===== config.mk =====
export PLATFORM = asap7
export DESIGN_NAME = debug_cmd_ctrl
export DESIGN_NICKNAME = d
export VERILOG_FILES = /design/src/rtl/debug_cmd_pkg.sv /design/src/rtl/probe_sync.sv /design/src/rtl/debug_cmd_ctrl.sv
export SDC_FILE = /design/constraint.sdc
export NUM_CORES = 1
export LEC_CHECK = 0
export ABC_AREA = 1
export BUFFER_PORTS_ARGS = -buffer_cell BUFx3_ASAP7_75t_R
export CORE_MARGIN = 1.2
export CORE_UTILIZATION = 60
export CORNER = WC
export DETAILED_ROUTE_END_ITERATION = 8
export PLACE_DENSITY = 0.83
export SETUP_SLACK_MARGIN = 40.0
export SLEW_MARGIN = 10
export SYNTH_ARGS = -nofsm -noshare
export SYNTH_HDL_FRONTEND = slang
export SYNTH_SLANG_ARGS = --single-unit

===== constraint.sdc =====
# times in ps, capacitances in fF
create_clock -name iCE_CLK -period 1210 [get_ports iCE_CLK]
set_clock_uncertainty 5 [all_clocks]
set_input_delay 363 -clock iCE_CLK [delete_from_list [all_inputs] [get_ports iCE_CLK]]
set_output_delay 363 -clock iCE_CLK [all_outputs]
set_load 1 [all_outputs]

===== src/rtl/debug_cmd_pkg.sv =====
// Shared constants, state encoding and small helpers for the debug command controller.
// Opcode and reply byte values match the host-side debug tool.
package debug_cmd_pkg;

    localparam logic [7:0] OP_READ   = 8'h52;
    localparam logic [7:0] OP_WRITE  = 8'h57;
    localparam logic [7:0] OP_ECHO   = 8'h45;
    localparam logic [7:0] OP_STATUS = 8'h53;

    localparam logic [7:0] ACK = 8'h06;
    localparam logic [7:0] NAK = 8'h15;

    localparam logic [7:0] ERR_MAX = 8'hFF;

    typedef enum logic [2:0] {
        ST_IDLE,
        ST_ARG,
        ST_EXEC,
        ST_TX_REQ,
        ST_TX_WAIT
    } state_e;

    function automatic logic needs_arg(input logic [7:0] op);
        return (op == OP_WRITE) || (op == OP_ECHO);
    endfunction

    function automatic logic is_known_op(input logic [7:0] op);
        return (op == OP_READ) || (op == OP_WRITE) || (op == OP_ECHO) || (op == OP_STATUS);
    endfunction

    // Error counter sticks at ERR_MAX so a flood of errors stays visible.
    function automatic logic [7:0] sat_inc(input logic [7:0] v);
        return (v == ERR_MAX) ? v : v + 8'd1;
    endfunction

endpackage


===== src/rtl/probe_sync.sv =====
// Two-flop synchroniser for the asynchronous probe pins.
// Both stages clear on reset so 'R' reads zero until real samples arrive.
module probe_sync #(
    parameter int W = 8
) (
    input  logic         clk_i,
    input  logic         rst_n_i,
    input  logic [W-1:0] d_i,
    output logic [W-1:0] q_o
);

    logic [W-1:0] meta_q;
    logic [W-1:0] sync_q;

    always_ff @(posedge clk_i or negedge rst_n_i) begin
        if (!rst_n_i) begin
            meta_q <= '0;
            sync_q <= '0;
        end else begin
            meta_q <= d_i;
            sync_q <= meta_q;
        end
    end

    assign q_o = sync_q;

endmodule


===== src/rtl/debug_cmd_ctrl.sv =====
// Byte-command controller between UART receiver and transmitter: parses opcode/argument,
// executes, and sends one reply byte. Define DEBUG_CMD_TIMEOUT_EN to build the ARG timeout.
//
// state      | meaning
// -----------+---------------------------------------------------------------
// ST_IDLE    | waiting for an opcode byte
// ST_ARG     | opcode latched, waiting for its argument byte
// ST_EXEC    | one cycle: compute reply, apply LED write
// ST_TX_REQ  | reply ready, waiting for transmitter to be free
// ST_TX_WAIT | tx_start issued, waiting for transmitter to finish
module debug_cmd_ctrl
    import debug_cmd_pkg::*;
#(
    parameter int TIMEOUT_CYCLES = 1200000,
    parameter int LED_W          = 4
) (
    input  logic             iCE_CLK,
    input  logic             rst_n,
    input  logic [7:0]       rx_byte,
    input  logic             rx_valid,
    input  logic [7:0]       probe_in,
    input  logic             tx_busy,
    output logic [7:0]       tx_byte,
    output logic             tx_start,
    output logic [LED_W-1:0] led,
    output logic             cmd_err,
    output logic             busy
);

    state_e           state_q;
    logic [7:0]       opcode_q;
    logic [7:0]       arg_q;
    logic [7:0]       tx_byte_q;
    logic             tx_start_q;
    logic [LED_W-1:0] led_q;
    logic             cmd_err_q;
    logic [7:0]       err_count_q;
    logic [7:0]       err_count_d;

    logic [7:0]       probe_s;
    logic             overrun;
    logic             nak;
    logic             timeout;
    logic             err_event;

    probe_sync #(.W(8)) u_probe_sync (
        .clk_i   (iCE_CLK),
        .rst_n_i (rst_n),
        .d_i     (probe_in),
        .q_o     (probe_s)
    );

    assign overrun = rx_valid && ((state_q == ST_EXEC) || (state_q == ST_TX_REQ) ||
                                  (state_q == ST_TX_WAIT));
    assign nak     = (state_q == ST_EXEC) && !is_known_op(opcode_q);

`ifdef DEBUG_CMD_TIMEOUT_EN
    localparam int TMR_W = (TIMEOUT_CYCLES > 1) ? $clog2(TIMEOUT_CYCLES) : 1;
    localparam logic [TMR_W-1:0] TMR_LOAD = TMR_W'(TIMEOUT_CYCLES - 1);

    logic [TMR_W-1:0] timer_q;

    // Reloaded on every entry to ARG; terminal count ends the wait.
    always_ff @(posedge iCE_CLK or negedge rst_n) begin
        if (!rst_n) begin
            timer_q <= '0;
        end else if ((state_q == ST_IDLE) && rx_valid && needs_arg(rx_byte)) begin
            timer_q <= TMR_LOAD;
        end else if ((state_q == ST_ARG) && (timer_q != '0)) begin
            timer_q <= timer_q - TMR_W'(1);
        end
    end

    assign timeout = (state_q == ST_ARG) && !rx_valid && (timer_q == '0);
`else
    logic unused_timeout_cfg;
    assign unused_timeout_cfg = |TIMEOUT_CYCLES;
    assign timeout            = 1'b0;
`endif

    // Coincident error sources collapse into a single count and a single pulse.
    assign err_event   = overrun || nak || timeout;
    assign err_count_d = err_event ? sat_inc(err_count_q) : err_count_q;

    always_ff @(posedge iCE_CLK or negedge rst_n) begin
        if (!rst_n) begin
            state_q     <= ST_IDLE;
            opcode_q    <= '0;
            arg_q       <= '0;
            tx_byte_q   <= '0;
            tx_start_q  <= 1'b0;
            led_q       <= '0;
            cmd_err_q   <= 1'b0;
            err_count_q <= '0;
        end else begin
            tx_start_q  <= 1'b0;
            cmd_err_q   <= err_event;
            err_count_q <= err_count_d;
            unique case (state_q)
                ST_IDLE: begin
                    if (rx_valid) begin
                        opcode_q <= rx_byte;
                        state_q  <= needs_arg(rx_byte) ? ST_ARG : ST_EXEC;
                    end
                end
                ST_ARG: begin
                    if (rx_valid) begin
                        arg_q   <= rx_byte;
                        state_q <= ST_EXEC;
                    end else if (timeout) begin
                        state_q <= ST_IDLE;
                    end
                end
                ST_EXEC: begin
                    case (opcode_q)
                        OP_READ:   tx_byte_q <= probe_s;
                        OP_WRITE: begin
                            led_q     <= arg_q[LED_W-1:0];
                            tx_byte_q <= ACK;
                        end
                        OP_ECHO:   tx_byte_q <= arg_q;
                        OP_STATUS: tx_byte_q <= err_count_q;
                        default:   tx_byte_q <= NAK;
                    endcase
                    state_q <= ST_TX_REQ;
                end
                ST_TX_REQ: begin
                    if (!tx_busy) begin
                        tx_start_q <= 1'b1;
                        state_q    <= ST_TX_WAIT;
                    end
                end
                ST_TX_WAIT: begin
                    // tx_start_q is high only in the first TX_WAIT cycle, before busy can rise.
                    if (!tx_start_q && !tx_busy) begin
                        state_q <= ST_IDLE;
                    end
                end
                default: state_q <= ST_IDLE;
            endcase
        end
    end

    assign tx_byte  = tx_byte_q;
    assign tx_start = tx_start_q;
    assign led      = led_q;
    assign cmd_err  = cmd_err_q;
    assign busy     = (state_q != ST_IDLE);

endmodule


==> results.toml <==
[synthesis]
synth.distinct_cells = 28
netlist_area_um2 = 43.7
seq_area_frac_synth = 0.494
syn_area_per_cell_um2 = 0.148
synth_seq_cells = 57
yosysWarnings = 1
synth_cells = 296

[flow_run]
maxCapViolCount = 0

[clocking]
cts_tree = "done"
cts_root_buf = "BUFx2"
htreeDepth = 3
post-cts-setup-buffers = 0
cts-hold-fix-buffers = 0
clk_pin_slew_ps = 46
cts_buffers = 9
cts.sinks = 57
insertion_delay_ps = 93
clk_path_buf_depth = 2
ctsResizeCount = 0

[setup_path]
worst_ep_required_time_ps = 842
crit_family = "flip-flops"
slowest_stage = "DFFASRHQNx1"
end_kind = "output pin"
crit_path_cell_trace = "AND2x2 -> NAND2x1 -> BUFx3"
path_buf_inv = 1
arrival_ps = 327
startpoint_type = "flop"
critPathMaxStageDelay_ps = 125
worstSetupPathType = "flop to output pin"
cp_max_fo = 5

[floorplan]
start_util = 0.616
rows = 31
die_area_um2 = 120
ios = 35
die_x_um = 10.9
core_um2 = 71.0
dieHeight_um = 10.9

[global_route]
grt_overflow_total = 0
grt_pass1_vias = 2580
grt_start_max_net_pins = 38
grt_pass1_wl_um = 1160
grtUsageTotal = 0.0738

[sta]
min_period_ps = 695
hold_viol = 0
clock.fmax_mhz = 1440
maxSlewViolCount = 0
worst_pin_slew_ps = 238
rsz0062_at_grt = "no"
final.setup.tns_ps = 0
max_slew_margin = 0.258
fin_crit_sh = 0.575
setup_violations = 0

[layout]
fillerInstances = 388
multi_input_area_um2 = 18.9
diodes = 0
instances_no_fill = 459
final_layout_size_suffix_gt1_frac = 0.237
nets = 412
syn_to_final_growth_pct = 18.3
final_cell_mix = "57 x DFFASRHQNx1, 57 x TIEHIx1, 51 x INVx1, 35 x NOR2x1, 34 x BUFx3"
regArea_um2 = 21.6

[placement]
place.gp.congestion = 0.549
hpwl_um = 535
dp.cells = 443
port_buffers = 34

[pwr]
vdd_ir_drop_max_mv = 0.922
leakagePower_nw = 444
p_per_area_nw_per_um2 = 3700

[drt]
drt_iter0_drc = 102
vias = 2744
wl_um = 687
drt-wirelength-per-cell_um = 1.50
via_per_inst = 5.98
drcViolationCount = 0
drtPass1Iterations = 2
antenna_left = 0

[hold_path]
hold_path_class = "flop to flop"

[status]
status = "complete, no violations"
-- synthesized netlist by cell type --
cell type | count | area [µm²]
OA21x2 | 9 | 0.919
AND3x1 | 7 | 0.612
NOR2x1 | 35 | 3.06
NAND2x1 | 30 | 2.62
DFFASRHQNx1 | 57 | 21.6
AOI22x1 | 4 | 0.583
NAND2x2 | 7 | 1.02
OA22x2 | 4 | 0.583
NOR2x2 | 6 | 0.875
TIEHIx1 | 1 | 0.0437
NOR3x1 | 2 | 0.321
BUFx6f | 2 | 0.292
XNOR2x2 | 1 | 0.160
NAND3x2 | 1 | 0.292
INVx1 | 51 | 2.23
INVx3 | 2 | 0.146
AND4x1 | 2 | 0.204
OR3x1 | 6 | 0.525
OAI21x1 | 15 | 1.75
NAND3x1 | 7 | 1.12
BUFx2 | 1 | 0.0729
AO21x1 | 21 | 1.84
XOR2x2 | 6 | 0.962
OA211x2 | 1 | 0.117
AOI21x1 | 9 | 1.05
BUFx3 | 3 | 0.262
AND2x2 | 3 | 0.262
INVx2 | 3 | 0.175
-- area by class of cell --
type,instances,share of cell area
sequential,57,0.418
clock inverter,4,0.00649
inverter,56,0.0494
tap,62,0.0350
clock buffer,12,0.0189
tie,57,0.0482
timing repair buffer,35,0.0589
multi-input combinational,176,0.365
-- logic make-up (layout without fill, tap and decap cells) --
kind of cell    after synthesis  in the layout  synth area share
compound gates               63             63             0.156
buf+inv                      62            107            0.0727
other cells                   1             57           0.00100
flops                        57             57             0.494
xor+xnor                      7              7            0.0257
simple gates                106            106             0.250
-- per-layer routing --
layer	part of all wire	track usage	up-vias	routed length, µm
M1	-	-	1061	-
M2	0.38	0.167	1498	264
M3	0.50	0.145	161	343
M4	0.083	0.0228	24	57
M5	0.032	0.0271	0	22
M6	0	0	0	0
M7	0	0	-	0
-- flip-flops by register name, indices dropped and copies added (netlist names), 3 cells and up --
register / count
arg_q: 8
err_count_q: 8
tx_byte: 8
u_probe_sync.meta_q: 8
u_probe_sync.q_o: 8
led: 4
opcode_q: 8
state_q: 3
-- worst paths after layout --
path | start | endpoint | slack (ps) | cells after the start
setup / recovery | state_q[1] | busy | 515 | 3
hold / removal | u_probe_sync.meta_q[5] | u_probe_sync.q_o[5] | 56 | 1
setup reg to reg | state_q[1] | err_count_q[6] | 647 | 6
hold reg to reg | u_probe_sync.meta_q[5] | u_probe_sync.q_o[5] | 56 | 1
max in group asynchronous | rst_n | err_count_q[6] | 750 | 2
min in group asynchronous | rst_n | led[2] | 262 | 1
-- power breakdown --
part           internal, mW  switching [mW]
Sequential           0.0597          0.0140
Clock                0.0105          0.0160
Combinational        0.0405          0.0501
Total                 0.111          0.0801
-- through the flow --
step	utilization	total power [mW]	setup WS (ps)	area, µm²	hold WS, ps
6_report	0.729	0.191	515	51.7	56.5
5_1_grt	0.729	0.199	503	51.7	60.9
4_1_cts	0.729	0.192	514	51.7	56.5
3_5_place_dp	0.710	0.166	580	50.4	62.6
3_3_place_gp	0.710	0.165	585	50.4	62.4
2_1_floorplan	-	0.151	628	46.2	62.2
Power figures use the tool's default switching activity.
